**src/rtl/cache_kv_controller_pkg.sv**
```systemverilog
// rtl/cache_kv_controller_pkg.sv - shared widths, operation codes, FSM states and entry layout
package if_types_pkg;

    localparam int KEY_WIDTH   = 16;
    localparam int VALUE_WIDTH = 64;

endpackage

package ctrl_types_pkg;

    import if_types_pkg::*;

    // Three bits wide so that undefined codes (4..7) can reach the controller and be rejected.
    typedef enum logic [2:0] {
        OP_NOOP   = 3'd0,
        OP_READ   = 3'd1,
        OP_UPSERT = 3'd2,
        OP_DELETE = 3'd3
    } operation_e;

    typedef enum logic [1:0] {
        CTRL_ST_IDLE    = 2'd0,
        CTRL_ST_LOOKUP  = 2'd1,
        CTRL_ST_EXECUTE = 2'd2,
        CTRL_ST_RESPOND = 2'd3
    } ctrl_state_e;

    typedef struct packed {
        logic                   valid;
        logic [KEY_WIDTH-1:0]   key;
        logic [VALUE_WIDTH-1:0] value;
    } entry_t;

endpackage

```
**src/rtl/cache_kv_controller_if.sv**
```systemverilog
// rtl/cache_kv_controller_if.sv - request/response bundle between the OBI cache interface and the controller
interface cache_kv_controller_if
    import ctrl_types_pkg::*;
#(
    parameter int KEY_WIDTH   = if_types_pkg::KEY_WIDTH,
    parameter int VALUE_WIDTH = if_types_pkg::VALUE_WIDTH
) ();

    operation_e             operation_in;
    logic [KEY_WIDTH-1:0]   key_in;
    logic [VALUE_WIDTH-1:0] value_in;
    logic                   ready_out;
    logic                   op_succ_out;
    logic [VALUE_WIDTH-1:0] value_out;

    // Master issues requests (the OBI front end); slave is the controller.
    modport master (
        output operation_in, key_in, value_in,
        input  ready_out, op_succ_out, value_out
    );

    modport slave (
        input  operation_in, key_in, value_in,
        output ready_out, op_succ_out, value_out
    );

endinterface

```
**src/rtl/cache_kv_controller_match.sv**
```systemverilog
// rtl/cache_kv_controller_match.sv - combinational parallel key compare and free-slot search
module cache_match_unit #(
    parameter int NUM_ENTRIES = 8,
    parameter int KEY_WIDTH   = if_types_pkg::KEY_WIDTH,
    localparam int IDX_W      = $clog2(NUM_ENTRIES)
) (
    input  logic [KEY_WIDTH-1:0]                  key,
    input  logic [NUM_ENTRIES-1:0]                entry_valid,
    input  logic [NUM_ENTRIES-1:0][KEY_WIDTH-1:0] entry_keys,
    output logic                                  hit,
    output logic [IDX_W-1:0]                      hit_idx,
    output logic                                  free_valid,
    output logic [IDX_W-1:0]                      free_idx,
    output logic                                  full
);

    // Walk from the top slot down so the last assignment wins: free_idx ends on the lowest free slot.
    // Keys are unique among valid entries, so at most one compare can hit.
    always_comb begin
        hit        = 1'b0;
        hit_idx    = '0;
        free_valid = 1'b0;
        free_idx   = '0;
        for (int i = NUM_ENTRIES - 1; i >= 0; i--) begin
            if (!entry_valid[i]) begin
                free_valid = 1'b1;
                free_idx   = IDX_W'(i);
            end
            if (entry_valid[i] && (entry_keys[i] == key)) begin
                hit     = 1'b1;
                hit_idx = IDX_W'(i);
            end
        end
    end

    assign full = &entry_valid;

endmodule

```
**src/rtl/cache_kv_controller.sv**
```systemverilog
// rtl/cache_kv_controller.sv - fixed-latency fully-associative key/value store behind the OBI cache interface
module cache_kv_controller
    import ctrl_types_pkg::*;
#(
    parameter int NUM_ENTRIES  = 8,
    parameter int KEY_WIDTH    = if_types_pkg::KEY_WIDTH,
    parameter int VALUE_WIDTH  = if_types_pkg::VALUE_WIDTH,
    localparam int IDX_W       = $clog2(NUM_ENTRIES),
    localparam int CNT_W       = $clog2(NUM_ENTRIES) + 1
) (
    input  logic                 clk,
    input  logic                 rst_n,
    cache_kv_controller_if.slave bus,
    output logic [CNT_W-1:0]     entry_count_out
);

    ctrl_state_e            state_q, state_d;
    operation_e             op_q, op_d;
    logic [KEY_WIDTH-1:0]   key_q, key_d;
    logic [VALUE_WIDTH-1:0] val_q, val_d;
    logic                   hit_q, hit_d;
    logic [IDX_W-1:0]       hit_idx_q, hit_idx_d;
    logic                   free_valid_q, free_valid_d;
    logic [IDX_W-1:0]       free_idx_q, free_idx_d;
    logic                   full_q, full_d;
    logic                   succ_q, succ_d;
    logic [VALUE_WIDTH-1:0] rdata_q, rdata_d;
    logic [IDX_W-1:0]       victim_q, victim_d;
    logic [CNT_W-1:0]       count_q, count_d;
    entry_t                 entries_q [NUM_ENTRIES];
    entry_t                 entries_d [NUM_ENTRIES];

    logic [NUM_ENTRIES-1:0]                entry_valid;
    logic [NUM_ENTRIES-1:0][KEY_WIDTH-1:0] entry_keys;
    logic                                  m_hit;
    logic [IDX_W-1:0]                      m_hit_idx;
    logic                                  m_free_valid;
    logic [IDX_W-1:0]                      m_free_idx;
    logic                                  m_full;

    // Flatten the store into the vectors the match unit compares against.
    always_comb begin
        entry_valid = '0;
        entry_keys  = '0;
        for (int i = 0; i < NUM_ENTRIES; i++) begin
            entry_valid[i] = entries_q[i].valid;
            entry_keys[i]  = entries_q[i].key;
        end
    end

    cache_match_unit #(
        .NUM_ENTRIES (NUM_ENTRIES),
        .KEY_WIDTH   (KEY_WIDTH)
    ) u_match (
        .key         (key_q),
        .entry_valid (entry_valid),
        .entry_keys  (entry_keys),
        .hit         (m_hit),
        .hit_idx     (m_hit_idx),
        .free_valid  (m_free_valid),
        .free_idx    (m_free_idx),
        .full        (m_full)
    );

    // Next-state, request capture, lookup capture and store update for the one operation in flight.
    always_comb begin
        state_d      = state_q;
        op_d         = op_q;
        key_d        = key_q;
        val_d        = val_q;
        hit_d        = hit_q;
        hit_idx_d    = hit_idx_q;
        free_valid_d = free_valid_q;
        free_idx_d   = free_idx_q;
        full_d       = full_q;
        succ_d       = succ_q;
        rdata_d      = rdata_q;
        victim_d     = victim_q;
        count_d      = count_q;
        entries_d    = entries_q;

        case (state_q)
            CTRL_ST_IDLE: begin
                if (bus.operation_in != OP_NOOP) begin
                    op_d    = bus.operation_in;
                    key_d   = bus.key_in;
                    val_d   = bus.value_in;
                    state_d = CTRL_ST_LOOKUP;
                end
            end
            CTRL_ST_LOOKUP: begin
                hit_d        = m_hit;
                hit_idx_d    = m_hit_idx;
                free_valid_d = m_free_valid;
                free_idx_d   = m_free_idx;
                full_d       = m_full;
                state_d      = CTRL_ST_EXECUTE;
            end
            CTRL_ST_EXECUTE: begin
                succ_d  = 1'b0;
                rdata_d = '0;
                case (op_q)
                    OP_READ: begin
                        succ_d = hit_q;
                        if (hit_q) begin
                            rdata_d = entries_q[hit_idx_q].value;
                        end
                    end
                    OP_UPSERT: begin
                        succ_d = 1'b1;
                        if (hit_q) begin
                            entries_d[hit_idx_q].value = val_q;
                        end else if (!full_q && free_valid_q) begin
                            entries_d[free_idx_q] = '{valid: 1'b1, key: key_q, value: val_q};
                            count_d               = count_q + CNT_W'(1);
                        end else begin
                            // Round-robin eviction; the index width makes the pointer wrap on its own.
                            entries_d[victim_q] = '{valid: 1'b1, key: key_q, value: val_q};
                            victim_d            = victim_q + IDX_W'(1);
                        end
                    end
                    OP_DELETE: begin
                        if (hit_q) begin
                            entries_d[hit_idx_q].valid = 1'b0;
                            count_d                    = count_q - CNT_W'(1);
                            succ_d                     = 1'b1;
                        end
                    end
                    default: begin
                        succ_d = 1'b0;
                    end
                endcase
                state_d = CTRL_ST_RESPOND;
            end
            CTRL_ST_RESPOND: begin
                state_d = CTRL_ST_IDLE;
            end
            default: begin
                state_d = CTRL_ST_IDLE;
            end
        endcase
    end

    // State and storage registers; reset drops any operation in flight.
    always_ff @(posedge clk or negedge rst_n) begin
        if (!rst_n) begin
            state_q      <= CTRL_ST_IDLE;
            op_q         <= OP_NOOP;
            key_q        <= '0;
            val_q        <= '0;
            hit_q        <= 1'b0;
            hit_idx_q    <= '0;
            free_valid_q <= 1'b0;
            free_idx_q   <= '0;
            full_q       <= 1'b0;
            succ_q       <= 1'b0;
            rdata_q      <= '0;
            victim_q     <= '0;
            count_q      <= '0;
            entries_q    <= '{default: '0};
        end else begin
            state_q      <= state_d;
            op_q         <= op_d;
            key_q        <= key_d;
            val_q        <= val_d;
            hit_q        <= hit_d;
            hit_idx_q    <= hit_idx_d;
            free_valid_q <= free_valid_d;
            free_idx_q   <= free_idx_d;
            full_q       <= full_d;
            succ_q       <= succ_d;
            rdata_q      <= rdata_d;
            victim_q     <= victim_d;
            count_q      <= count_d;
            entries_q    <= entries_d;
        end
    end

    assign bus.ready_out   = (state_q == CTRL_ST_RESPOND);
    assign bus.op_succ_out = (state_q == CTRL_ST_RESPOND) ? succ_q : 1'b0;
    assign bus.value_out   = (state_q == CTRL_ST_RESPOND) ? rdata_q : '0;
    assign entry_count_out = count_q;

endmodule

```
**src/flat_wrapper.sv**
```systemverilog
// flat-port wrapper written by rule: the top's interface ports become plain ports
module cache_kv_controller_flat import ctrl_types_pkg::*;
#(
    parameter int NUM_ENTRIES  = 8,
    parameter int KEY_WIDTH    = if_types_pkg::KEY_WIDTH,
    parameter int VALUE_WIDTH  = if_types_pkg::VALUE_WIDTH,
    localparam int IDX_W       = $clog2(NUM_ENTRIES),
    localparam int CNT_W       = $clog2(NUM_ENTRIES) + 1
)
  (clk, rst_n, entry_count_out, bus_operation_in, bus_key_in, bus_value_in, bus_ready_out, bus_op_succ_out, bus_value_out);
  cache_kv_controller_if #(.KEY_WIDTH(KEY_WIDTH), .VALUE_WIDTH(VALUE_WIDTH)) bus_i ();
  input  logic clk;
  input  logic rst_n;
  output logic [CNT_W-1:0] entry_count_out;
  input wire logic [$bits(bus_i.operation_in)-1:0] bus_operation_in;
  input wire logic [$bits(bus_i.key_in)-1:0] bus_key_in;
  input wire logic [$bits(bus_i.value_in)-1:0] bus_value_in;
  output wire logic [$bits(bus_i.ready_out)-1:0] bus_ready_out;
  output wire logic [$bits(bus_i.op_succ_out)-1:0] bus_op_succ_out;
  output wire logic [$bits(bus_i.value_out)-1:0] bus_value_out;
  assign bus_i.operation_in = bus_operation_in;
  assign bus_i.key_in = bus_key_in;
  assign bus_i.value_in = bus_value_in;
  assign bus_ready_out = bus_i.ready_out;
  assign bus_op_succ_out = bus_i.op_succ_out;
  assign bus_value_out = bus_i.value_out;
  cache_kv_controller #(.NUM_ENTRIES(NUM_ENTRIES), .KEY_WIDTH(KEY_WIDTH), .VALUE_WIDTH(VALUE_WIDTH)) u_core (.clk(clk), .rst_n(rst_n), .bus(bus_i), .entry_count_out(entry_count_out));
endmodule
```
**config.mk**
```make
export PLATFORM = ihp-sg13g2
export DESIGN_NAME = cache_kv_controller_flat
export DESIGN_NICKNAME = d
export VERILOG_FILES = /design/src/rtl/cache_kv_controller_pkg.sv /design/src/rtl/cache_kv_controller_if.sv /design/src/rtl/cache_kv_controller_match.sv /design/src/rtl/cache_kv_controller.sv /design/src/flat_wrapper.sv
export SDC_FILE = /design/constraint.sdc
export NUM_CORES = 1
export LEC_CHECK = 0
export BUFFER_PORTS_ARGS = -buffer_cell sg13g2_buf_4
export CELL_PAD_IN_SITES_DETAIL_PLACEMENT = 1
export CELL_PAD_IN_SITES_GLOBAL_PLACEMENT = 1
export CORE_UTILIZATION = 47
export CTS_CLUSTER_DIAMETER = 30
export DETAILED_ROUTE_END_ITERATION = 8
export HOLD_SLACK_MARGIN = 0.02
export MAX_ROUTING_LAYER = Metal4
export PLACE_DENSITY_LB_ADDON = 0.1
export SYNTH_ARGS = -nofsm -noshare
export SYNTH_HDL_FRONTEND = slang
export SYNTH_SLANG_ARGS = --single-unit
```
**constraint.sdc**
```tcl
create_clock -name clk -period 1.4 [get_ports clk]
set_clock_uncertainty 0.05 [all_clocks]
set_input_delay 0.35 -clock clk [delete_from_list [all_inputs] [get_ports clk]]
set_output_delay 0.35 -clock clk [all_outputs]
set_load 0.05 [all_outputs]
```
; Yosys cells after proc, flatten, opt, wreduce, memory -nomap -nowiden
; Index checks and enable logic that the tools add are counted.
[totals]
register_bits = 814
inputBits = 85
word_cells = 153
[classes]
add_sub_neg = 3
order_cmp = 6
n_eq_ne = 18
muxes = 63
bitwise_logic = 5
n_reduce_logical = 21
[ops]
columns = operator, count
row1 = 648-bit bitwise mux, 4
row2 = 648-bit 2-to-1 mux, 3
row3 = 648-bit case mux with 2 select lines, 1
row4 = 81-bit demux with 3-bit select, 4
row5 = 64-bit 2-to-1 mux, 6
row6 = 81-bit binary-select mux with 3-bit select, 1
row7 = 81-bit 2-to-1 mux, 3
row8 = 16-bit == test, 8
row9 = 3-bit 2-to-1 mux, 16
row10 = 1-bit 2-to-1 mux, 18
row11 = "4-bit >= comparator, second input constant", 3
row12 = 1-bit logical AND, 12
row13 = "4-bit by 1-bit less-than comparator with 1-bit output, second input constant", 3
row14 = 4-bit 2-to-1 mux, 3
row15 = 3-bit NOT with 4-bit output, 3
row16 = 2-bit case mux with 4 select lines, 1
row17 = 4-bit case mux with 2 select lines, 1
row18 = 8-bit AND reduction, 1
row19 = "3-bit by 2-bit == test with 1-bit output, second input constant", 2
row20 = "2-bit by 1-bit inequality test with 1-bit output, second input constant", 3
row21 = 5-bit AND reduction, 1
row22 = "4-bit by 1-bit adder with 4-bit output, second input constant", 1
row23 = "2-bit == test, second input constant", 2
row24 = 4-bit AND reduction, 1
row25 = 14 further kinds, 15

; Logic depth before layout (Yosys ltp)
; Gate-level depths: netlist of the first run.
[logic_depth]
word_depth = 10
ltp_mapped = 12
depth_no_buf = 7

; Cells and area by module
; From an unflattened synthesis of the first run, not the netlist that was laid out.
[unflattened]
hier_cells = 2756
hier_area_um2 = 66818.2
[modules_own_cells]
columns = mod, n_inst, cells_each, area_per_inst_um2, seq_area_each_um2
row1 = cache_kv_controller, 1, 2534, 63824.4, 39876.9
row2 = cache_match_unit, 1, 222, 2993.8, 0.0

; Least setup slack after synthesis of the first run
; Ideal clock, no wire load.
[synth_timing]
path_type = reg-to-reg
start = register u_core.state_q[0]
end = register u_core.entries_q[408] (netlist bit)
arrival_ps = 1309
required_time_ps = 1228
path_slack_ps = -81
stages_incl_launch_ff = 12
path_buffers = 5
period_less_slack_ps = 1481
cell_sequence = dfrbpq_1 -> buf_4 -> nand2b_1 -> buf_4 -> nor4_2 -> nor2b_2 -> o21ai_1 -> buf_4 -> o21ai_1 -> buf_8 -> buf_16 -> mux2_1
[synth_via]
elab_chain_cells = 2
[synth_rtl]
columns = element, line_no
row1 = "start, declared", cache_kv_controller.sv:17  ; ctrl_state_e state_q, state_d;
row2 = "start signal, assigned", cache_kv_controller.sv:162  ; state_q <= state_d;
row3 = 2-bit == test, cache_kv_controller.sv:82  ; case (state_q)
row4 = 3-bit AND reduction (no source line), n/a
row5 = "end signal, assigned", cache_kv_controller.sv:175  ; entries_q <= entries_d;
row6 = "end, declared", cache_kv_controller.sv:30  ; entry_t entries_q [NUM_ENTRIES];
; No other way between the ends.
; A chain may end at the register's enable or synchronous reset.

; Worst setup path in the final report of the first run
[layout_timing]
start = register u_core.state_q[1]
end = register u_core.entries_q[428] (netlist bit)
; Same word-level chain as after synthesis.

==> impl_results.md, run 1 <==
* Outcome: finished with violations
* Failing checks: max-fanout violations, negative setup slack
* Clk root buf: buf_16
* Layout fillers at 6600
* Antenna-violating nets left at 0
* Achievable Freq at 0.534 GHz
* Largest net degree at the start of global routing at 17
* Metal4 wire length at 6080 um
* Crit. End Element: flip-flop
* Critical path peak fanout at 5
* Initial core utilization at 0.475
* Post-layout worst setup margin at -471 ps
* Synth-to-layout area growth at 48.0%
* Starting DRT DRC Count at 1592
* Vias per std cell at 6.98
* Grt ovf at 0
* # Taps at 0
* Final Max Slew Viols at 0
* Gp weighted congestion at 0.590
* Reg2reg start: u_core.state_q[1]
* Netlist cell types at 34
* Iteration count of the initial detailed-routing pass at 5
* Critical path's largest stage delay at 190 ps
* Core ar. at 138000 um^2
* Wire length on Metal2 at 99600 um
* Multiplexer share of the synthesized area at 0.199
* Largest family of logic cells by synthesized area: multiplexers
* Max_slew headroom at 0.873
* WL Metal3 at 69900 um
* First-pass GRT wire length at 240000 um
* Net count after synthesis at 2768
* Unrepaired setup endpoints after global routing: true
* Post-route design area at 97300 um^2
* Post-synth top flop: dfrbpq_1
* Min-delay src: bus_value_in[13]
* Flop2flop setup slack at -470 ps
* Crit path required time at 1630 ps
* Worst R2R Path Depth at 12
* Seq/Total Area, Yosys at 0.607
* Ys Warns at 1
* Cell Pwr Density at 1080 nW/um^2
* Worst Path Arrival at 2100 ps
* CTS H-tree depth at 6
* Total GRT Usage at 0.169
* Clock sink count at 814
* Total power draw at 105 mW
* Final worst path period share at 1.34
* Routed WL at 176000 um
* Drt drc at 0
* Post-DP Area at 73900 um^2
* Simple-gate share of the synthesized area at 0.0411
* Commonest non-fill, non-tap cells in the layout: 798 x dfrbpq_1, 721 x mux2_1, 475 x buf_16
* Number of antenna repair diodes at 0
* Time the worst path needs with I/O delays and setup at 1870 ps
* Worst r2r dst: u_core.entries_q[428]
* Number of global-route vias before repair at 29200
* Worst Setup EP: u_core.entries_q[428]
* Setup crit start: u_core.state_q[1]
* Initial antenna violation count at 0
* Synth area leader: dfrbpq_1
* CTS tree: done
* Chip width at 409 um
* Area of the multi-input gates at 22000 um^2
* Wire length per cell at 44.5 um
* Slew @ Worst Pin at 319 ps
* Commonest non-fill, non-tap cell in the layout: dfrbpq_1
* Crit-path slowest cell: mux2_1
* Compound-cell area share of the yosys netlist at 0.0602
* Final hold violations at 0
* Share of layout cells above drive strength 1 at 0.283
* Avg Cell Area, Syn at 24.5 um^2
* FF/Latch Area at 39900 um^2
* IO Port Bufs at 154
* TritonCTS buffer count at 313
* # rows at 98
* MaxCap Viol Count at 0
* Leakage power at 3400 nW
* Max-fanout violation count at 1
* Io pins at 155
* CP Launch Type: flip-flop
* Critical path class: reg2reg
* Post-Syn Area at 65700 um^2
* Die Area at 167000 um^2
* Hold slack at 85.1 ps
* Post-synthesis xor/xnor area fraction at 0.0300
* DR vias at 27500
* CTS max path bufs at 4
* NumNets Final at 3862
* Crit-path cells: buf_1, nand2b_1, nor4_2, buf_4, nor2b_2, buf_2, o21ai_1, o21ai_1, buf_8, buf_16, buf_16, mux2_1
* Post-synth top area share at 0.607
* Post-Synthesis Cells at 2683
* Clock Pin Slew Worst Setup and Hold Paths at 20 ps
* Buf+Inv Stages, Crit Path at 6
* Top post-synthesis cells by area: dfrbpq_1 61%, mux2_1 20%, a22oi_1 5.4%
* Synth Register Bits at 814
* Peak VDD IR at 20600 uV
* WP depth at 12
* Die height at 409 um
* Post-DP HPWL at 104000 um
* Clock Latency Late Sink at 420 ps
* Crit-path leading delay family: buffers and inverters
* Worst min path class: in2reg
* Final Setup Violations at 769
-- through the flow --
step / TNS (ps) / util / worst slack (ps) / cells
3_3_place_gp: -58760 / 0.534 / -268 / 3305
4_1_cts: -115750 / 0.686 / -399 / 3893
3_5_place_dp: -76680 / 0.535 / -310 / 3308
6_report: -223190 / 0.703 / -471 / 3945
5_1_grt: -311180 / 0.703 / -576 / 3945
2_1_floorplan: -26300 / - / -81.1 / 2683
-- registers in the layout, summed over array words and instances (netlist names) --
register                flops
u_core.entries_q          648
u_core.entry_count_out      4
u_core.free_idx_q           3
u_core.free_valid_q         1
u_core.full_q               1
u_core.hit_idx_q            3
u_core.hit_q                1
u_core.key_q               16
u_core.op_q                 3
u_core.rdata_q             64
u_core.state_q              2
u_core.succ_q               1
u_core.val_q               64
u_core.victim_q             3
-- cell families (layout without fill, tap and decap cells) --
logic type	Yosys count	in the layout
multiplexers	721	721
flip-flops	814	814
XOR/XNOR	136	136
AO/OA/AOI/OAI	368	368
AND/OR/NAND/NOR	275	275
buffers and inverters	369	1631
-- what timing repair did --
item / in CTS / in global routing
gates resized for setup: 314 / 175
endpoints found under the hold margin: 50 / 6
setup endpoints to repair: 758 / 839
hold buffers: 50 / 6
pin swaps: 78 / 33
setup buffers: 62 / 54
-- worst min path at each step --
stage / endpoint / slack (ps) / cells past startpoint
floorplan: u_core.entries_q[404] / 230 / 2
global placement: u_core.entry_count_out[3] / 230 / 1
detailed placement: u_core.entry_count_out[3] / 230 / 1
CTS: u_core.key_q[4] / 20 / 2
global route: u_core.op_q[0] / 10 / 3
finish: u_core.val_q[13] / 90 / 2
-- routing by layer --
layer	up-vias	track usage	share of wire
Metal5	-	-	0
Metal4	0	0.00372	0.035
Metal3	721	0.184	0.40
Metal2	14000	0.315	0.57
Metal1	12800	-	-
-- power by group --
part / internal [mW] / switching, mW
sequential: 37.7 / 1.98
combinational: 8.25 / 8.08
clock: 36.7 / 12.6
total: 82.7 / 22.7
-- cells in the mapped netlist, types with 8 or more instances --
cell type / number
dfrbpq_1: 814
buf_1: 182
nand4_1: 94
inv_1: 79
o21ai_1: 25
xor2_1: 22
buf_16: 24
buf_8: 29
mux2_1: 721
xnor2_1: 114
buf_2: 36
a22oi_1: 326
a21oi_1: 9
nand2b_1: 13
nor3_1: 8
and2_1: 74
nand3_1: 9
nor2_1: 9
buf_4: 18
nor4_1: 22
nand2_1: 26
-- final cells by class --
cell class / count / share of cell area
clock inverter: 120 / 0.00793
multi-input combinational: 1500 / 0.226
timing repair buffer: 1068 / 0.188
inverter: 80 / 0.00450
clock buffer: 363 / 0.164
sequential: 814 / 0.410
(Power assumes the default switching activity.)
==> run 2: changes to the inputs <==
--- a/config.mk
+++ b/config.mk
@@ -5,12 +5,12 @@
 export SDC_FILE = /design/constraint.sdc
 export NUM_CORES = 1
 export LEC_CHECK = 0
-export BUFFER_PORTS_ARGS = -buffer_cell sg13g2_buf_4
 export CELL_PAD_IN_SITES_DETAIL_PLACEMENT = 1
 export CELL_PAD_IN_SITES_GLOBAL_PLACEMENT = 1
-export CORE_UTILIZATION = 47
+export CORE_UTILIZATION = 48
 export CTS_CLUSTER_DIAMETER = 30
 export DETAILED_ROUTE_END_ITERATION = 8
+export DONT_BUFFER_PORTS = 1
 export HOLD_SLACK_MARGIN = 0.02
 export MAX_ROUTING_LAYER = Metal4
 export PLACE_DENSITY_LB_ADDON = 0.1
==> impl_results.md, run 2 (synthesized netlist as in run 1, its figures left out) <==
* Io pins at 155
* Clock Pin Slew Worst Setup and Hold Paths at 20 ps
* MaxCap Viol Count at 0
* Die height at 405 um
* Worst min path class: in2reg
* Crit path required time at 1640 ps
* Clock Latency Late Sink at 420 ps
* NumNets Final at 3782
* # Taps at 0
* Post-DP HPWL at 106000 um
* Total GRT Usage at 0.165
* Slew @ Worst Pin at 298 ps
* Metal4 wire length at 5590 um
* Final Setup Violations at 786
* CTS H-tree depth at 5
* Flop2flop setup slack at -450 ps
* Outcome: finished with violations
* Time the worst path needs with I/O delays and setup at 1850 ps
* Iteration count of the initial detailed-routing pass at 4
* Commonest non-fill, non-tap cell in the layout: dfrbpq_1
* Chip width at 405 um
* Initial core utilization at 0.485
* Commonest non-fill, non-tap cells in the layout: 797 x dfrbpq_1, 721 x mux2_1, 448 x buf_16
* Critical path peak fanout at 8
* DR vias at 27100
* Final hold violations at 0
* Unrepaired setup endpoints after global routing: true
* Wire length on Metal2 at 95400 um
* Max_slew headroom at 0.881
* WL Metal3 at 70800 um
* Hold slack at 166 ps
* IO Port Bufs at 0
* Die Area at 164000 um^2
* Post-layout worst setup margin at -455 ps
* Clock sink count at 814
* Final Max Slew Viols at 0
* Largest net degree at the start of global routing at 17
* Final setup TNS at -257160 ps
* Cell Pwr Density at 1030 nW/um^2
* Worst Path Arrival at 2100 ps
* Number of antenna repair diodes at 0
* Leakage power at 3310 nW
* Synth-to-layout area growth at 45.2%
* Failing checks: max-fanout violations, negative setup slack
* Grt ovf at 0
* Number of flip-flops in the largest register at 648
* Post-DP Area at 73300 um^2
* Core ar. at 136000 um^2
* Wire length per cell at 44.4 um
* CTS max path bufs at 4
* CTS tree: done
* Routed WL at 172000 um
* # rows at 97
* Largest registers: u_core.entries_q x648, u_core.rdata_q x64, u_core.val_q x64
* Final worst path period share at 1.32
* Share of layout cells above drive strength 1 at 0.265
* Post-route design area at 95400 um^2
* Clk root buf: buf_16
* TritonCTS buffer count at 272
* Peak VDD IR at 35400 uV
* Total power draw at 98.6 mW
* CP Launch Type: flip-flop
* Gp weighted congestion at 0.600
* Vias per std cell at 7.00
* Starting DRT DRC Count at 1574
* First-pass GRT wire length at 231000 um
* Antenna-violating nets left at 0
* Initial antenna violation count at 0
* Drt drc at 0
* Critical path class: reg2reg
* Biggest register: u_core.entries_q
* Number of global-route vias before repair at 28600
* Crit. End Element: flip-flop
* Final core utilization at 0.704
* Max-fanout violation count at 1
* Achievable Freq at 0.539 GHz
## run 2: changes by cell type in the layout (fill, tap and decap cells not counted), sizes merged
cell | before | now
buf | 1375 | 1260
inv | 200 | 209
dlygate4sd3 | 56 | 83
## run 2: per-stage QoR
step / setup WS [ps] / instances
floorplan: -81.1 / 2683
global placement: -219 / 3213
detailed placement: -265 / 3220
CTS: -405 / 3796
global route: -533 / 3866
finish: -455 / 3866
## run 2: worst paths after layout
check                               startpoint               endpoint  depth (start not counted)
max                          u_core.state_q[0]  u_core.entries_q[340]                         12
min                        bus_operation_in[2]      u_core.state_q[0]                          3
max reg2reg                  u_core.state_q[0]  u_core.entries_q[340]                         12
min reg2reg                   u_core.val_q[39]       u_core.val_q[39]                          1
max in group asynchronous                rst_n  u_core.entries_q[604]                          6
min in group asynchronous                rst_n  u_core.entries_q[491]                          2
## run 2: layout make-up
| cell class | instances | area (um^2) |
|---|---|---|
| Fill cell | 6493 | 40100 |
| Sequential cell | 814 | 39900 |
| Multi-Input combinational cell | 1500 | 22000 |
| Timing Repair Buffer | 1029 | 18700 |
| Clock buffer | 314 | 13500 |
| Clock inverter | 129 | 905 |
| Inverter | 80 | 437 |
## run 2: critical path, stage by stage (launching register included)
cell and delay (ps):
dfrbpq_2 190, buf_1 80, nand2b_2 130, nor4_2 120, buf_2 150, nor2b_2 190
buf_1 110, o21ai_1 110, o21ai_1 100, buf_8 150, buf_16 90, buf_16 80
mux2_1 170
## run 2: layer usage
layer / global-route usage / up-vias / part of all wire
Metal1: - / 12600 / -
Metal2: 0.297 / 13800 / 0.56
Metal3: 0.188 / 689 / 0.41
Metal4: 0.00413 / 0 / 0.033
Metal5: - / - / 0
## run 2: what timing repair did
action | in CTS | in global routing
hold buffers | 83 | 0
setup endpoints to repair | 767 | 850
endpoints found under the hold margin | 83 | 0
pin swaps | 75 | 145
resized for setup | 191 | 324
setup buffers | 61 | 92
## run 2: report_power, final
group | total, mW | switching [mW] | internal [mW]
registers | 39.7 | 1.94 | 37.7
clock network | 42.5 | 11.4 | 31.1
logic | 16.4 | 8.09 | 8.32
total | 98.6 | 21.4 | 77.2
==> run 3: changes to the inputs <==
--- a/config.mk
+++ b/config.mk
@@ -14,6 +14,7 @@
 export HOLD_SLACK_MARGIN = 0.02
 export MAX_ROUTING_LAYER = Metal4
 export PLACE_DENSITY_LB_ADDON = 0.1
+export SLEW_MARGIN = 15
 export SYNTH_ARGS = -nofsm -noshare
 export SYNTH_HDL_FRONTEND = slang
 export SYNTH_SLANG_ARGS = --single-unit
==> constraint.sdc (replaced) <==
create_clock -name clk -period 1.7 [get_ports clk]
set_clock_uncertainty 0.05 [all_clocks]
set_input_delay 0.425 -clock clk [delete_from_list [all_inputs] [get_ports clk]]
set_output_delay 0.425 -clock clk [all_outputs]
set_load 0.05 [all_outputs]
==> impl_results.md, run 3 (synthesized netlist as in run 1, its figures left out) <==
* Drt drc at 0
* WP depth at 7
* Post-DP Area at 69300 um^2
* Time the worst path needs with I/O delays and setup at 1750 ps
* Vias per std cell at 6.85
* Number of antenna repair diodes at 0
* Critical path class: reg2out
* CTS H-tree depth at 6
* Largest net degree at the start of global routing at 17
* Max_slew headroom at 0.852
* Iteration count of the initial detailed-routing pass at 5
* Routed WL at 150000 um
* CTS max path bufs at 4
* Crit path required time at 1220 ps
* Chip width at 405 um
* Commonest non-fill, non-tap cells in the layout: 802 x dfrbpq_1, 721 x mux2_1, 367 x buf_1
* Clock Pin Slew Worst Setup and Hold Paths at 20 ps
* Synth-to-layout area growth at 33.6%
* Antenna-violating nets left at 0
* Biggest register: u_core.entries_q
* # rows at 97
* Leakage power at 3620 nW
* Achievable Freq at 0.570 GHz
* Starting DRT DRC Count at 1104
* # Taps at 0
* IO Port Bufs at 0
* Crit-path slowest cell: dfrbpq_1
* Final setup TNS at -1760 ps
* Final worst path period share at 1.03
* Worst min path class: in2reg
* Final hold violations at 0
* Wire length per cell at 41.5 um
* CP most frequent cell: buf_16
* Die Area at 164000 um^2
* DR vias at 24800
* Worst R2R Path Depth at 10
* NumNets Final at 3538
* Failing checks: max-fanout violations, negative setup slack
* TritonCTS buffer count at 326
* Buf+Inv Stages, Crit Path at 5
* MaxCap Viol Count at 0
* Outcome: finished with violations
* Gp weighted congestion at 0.592
* CP Launch Type: flip-flop
* Post-layout worst setup margin at -53.2 ps
* Largest registers: u_core.entries_q x648, u_core.rdata_q x64, u_core.val_q x64
* Post-route design area at 87800 um^2
* Hold path cells at 1
* Crit. End Element: primary output
* Unrepaired setup endpoints after global routing: true
* Worst Path Arrival at 1280 ps
* Clock Latency Late Sink at 410 ps
* Final Max Slew Viols at 0
* Share of layout cells above drive strength 1 at 0.230
* Clk root buf: buf_16
* Slew @ Worst Pin at 370 ps
* Total GRT Usage at 0.161
* Initial antenna violation count at 1
* Peak VDD IR at 18900 uV
* Core ar. at 136000 um^2
* Critical path's largest stage delay at 180 ps
* Final core utilization at 0.648
* Post-DP HPWL at 102000 um
* Die height at 405 um
* Initial core utilization at 0.485
* Number of flip-flops in the largest register at 648
* Io pins at 155
* Max-fanout violation count at 1
* Number of global-route vias before repair at 27400
* Grt ovf at 0
* Hold slack at 94.2 ps
* Final Setup Violations at 52
* First-pass GRT wire length at 223000 um
* Commonest non-fill, non-tap cell in the layout: dfrbpq_1
* Crit-path leading delay family: buffers and inverters
* Critical path peak fanout at 7
* CTS tree: done
* Cell Pwr Density at 962 nW/um^2
* Clock sink count at 814
* Crit-path cells: buf_2, and2_2, buf_16, buf_16, buf_16, and2_1, buf_8
## run 3: cell types whose count changed in the layout (fill, tap and decap cells not counted), moves of 7 or more
cell and change:
buf_2 +21, nor4_1 +7, dlygate4sd3_1 -63, inv_2 +7, buf_1 -21, buf_4 +9, nor4_2 -7, buf_16 -96
buf_8 -94, inv_4 -11
## run 3: cell type report
| type | count | area, um^2 |
|---|---|---|
| clock buffers | 368 | 16100 |
| fillers | 6839 | 47700 |
| multi-input cells | 1500 | 21900 |
| repair buffers | 731 | 8700 |
| flip-flops and latches | 814 | 39900 |
| clock inverters | 125 | 836 |
| inverters | 80 | 437 |
## run 3: final timing paths
kind | slack [ps] | to | startpoint
max | -50 | bus_value_out[18] | u_core.state_q[0]
min | 90 | u_core.val_q[12] | bus_value_in[12]
max reg2reg | 30 | u_core.entries_q[336] | u_core.state_q[0]
min reg2reg | 260 | u_core.val_q[14] | u_core.val_q[14]
max in group asynchronous | 480 | u_core.entries_q[451] | rst_n
min in group asynchronous | 300 | u_core.rdata_q[1] | rst_n
## run 3: layer usage
metal,up-vias,GRT usage,wire length (um)
Metal1,12100,-,-
Metal3,356,0.185,65200
Metal5,-,-,0
Metal2,12300,0.289,82100
Metal4,0,0.00227,2780
## run 3: power by group
group          internal [mW]  switching (mW)
combinational           5.41            5.84
sequential              31.1            1.59
clock                   30.5            10.1
total                   66.9            17.5
## run 3: repair_timing
item	CTS	global route
setup endpoints to repair	235	634
endpoints found under the hold margin	4	16
gates resized for setup	65	96
setup buffers	21	12
hold buffers	4	16
pin swaps	21	28
## run 3: through the flow
step | std cells | setup slack, ps | power, mW
3_3_place_gp | 3072 | -115 | 42.6
4_1_cts | 3593 | -103 | 84.1
6_report | 3618 | -53.2 | 84.4
2_1_floorplan | 2683 | 219 | 38.8
3_5_place_dp | 3075 | -151 | 42.9
5_1_grt | 3618 | -169 | 86.8
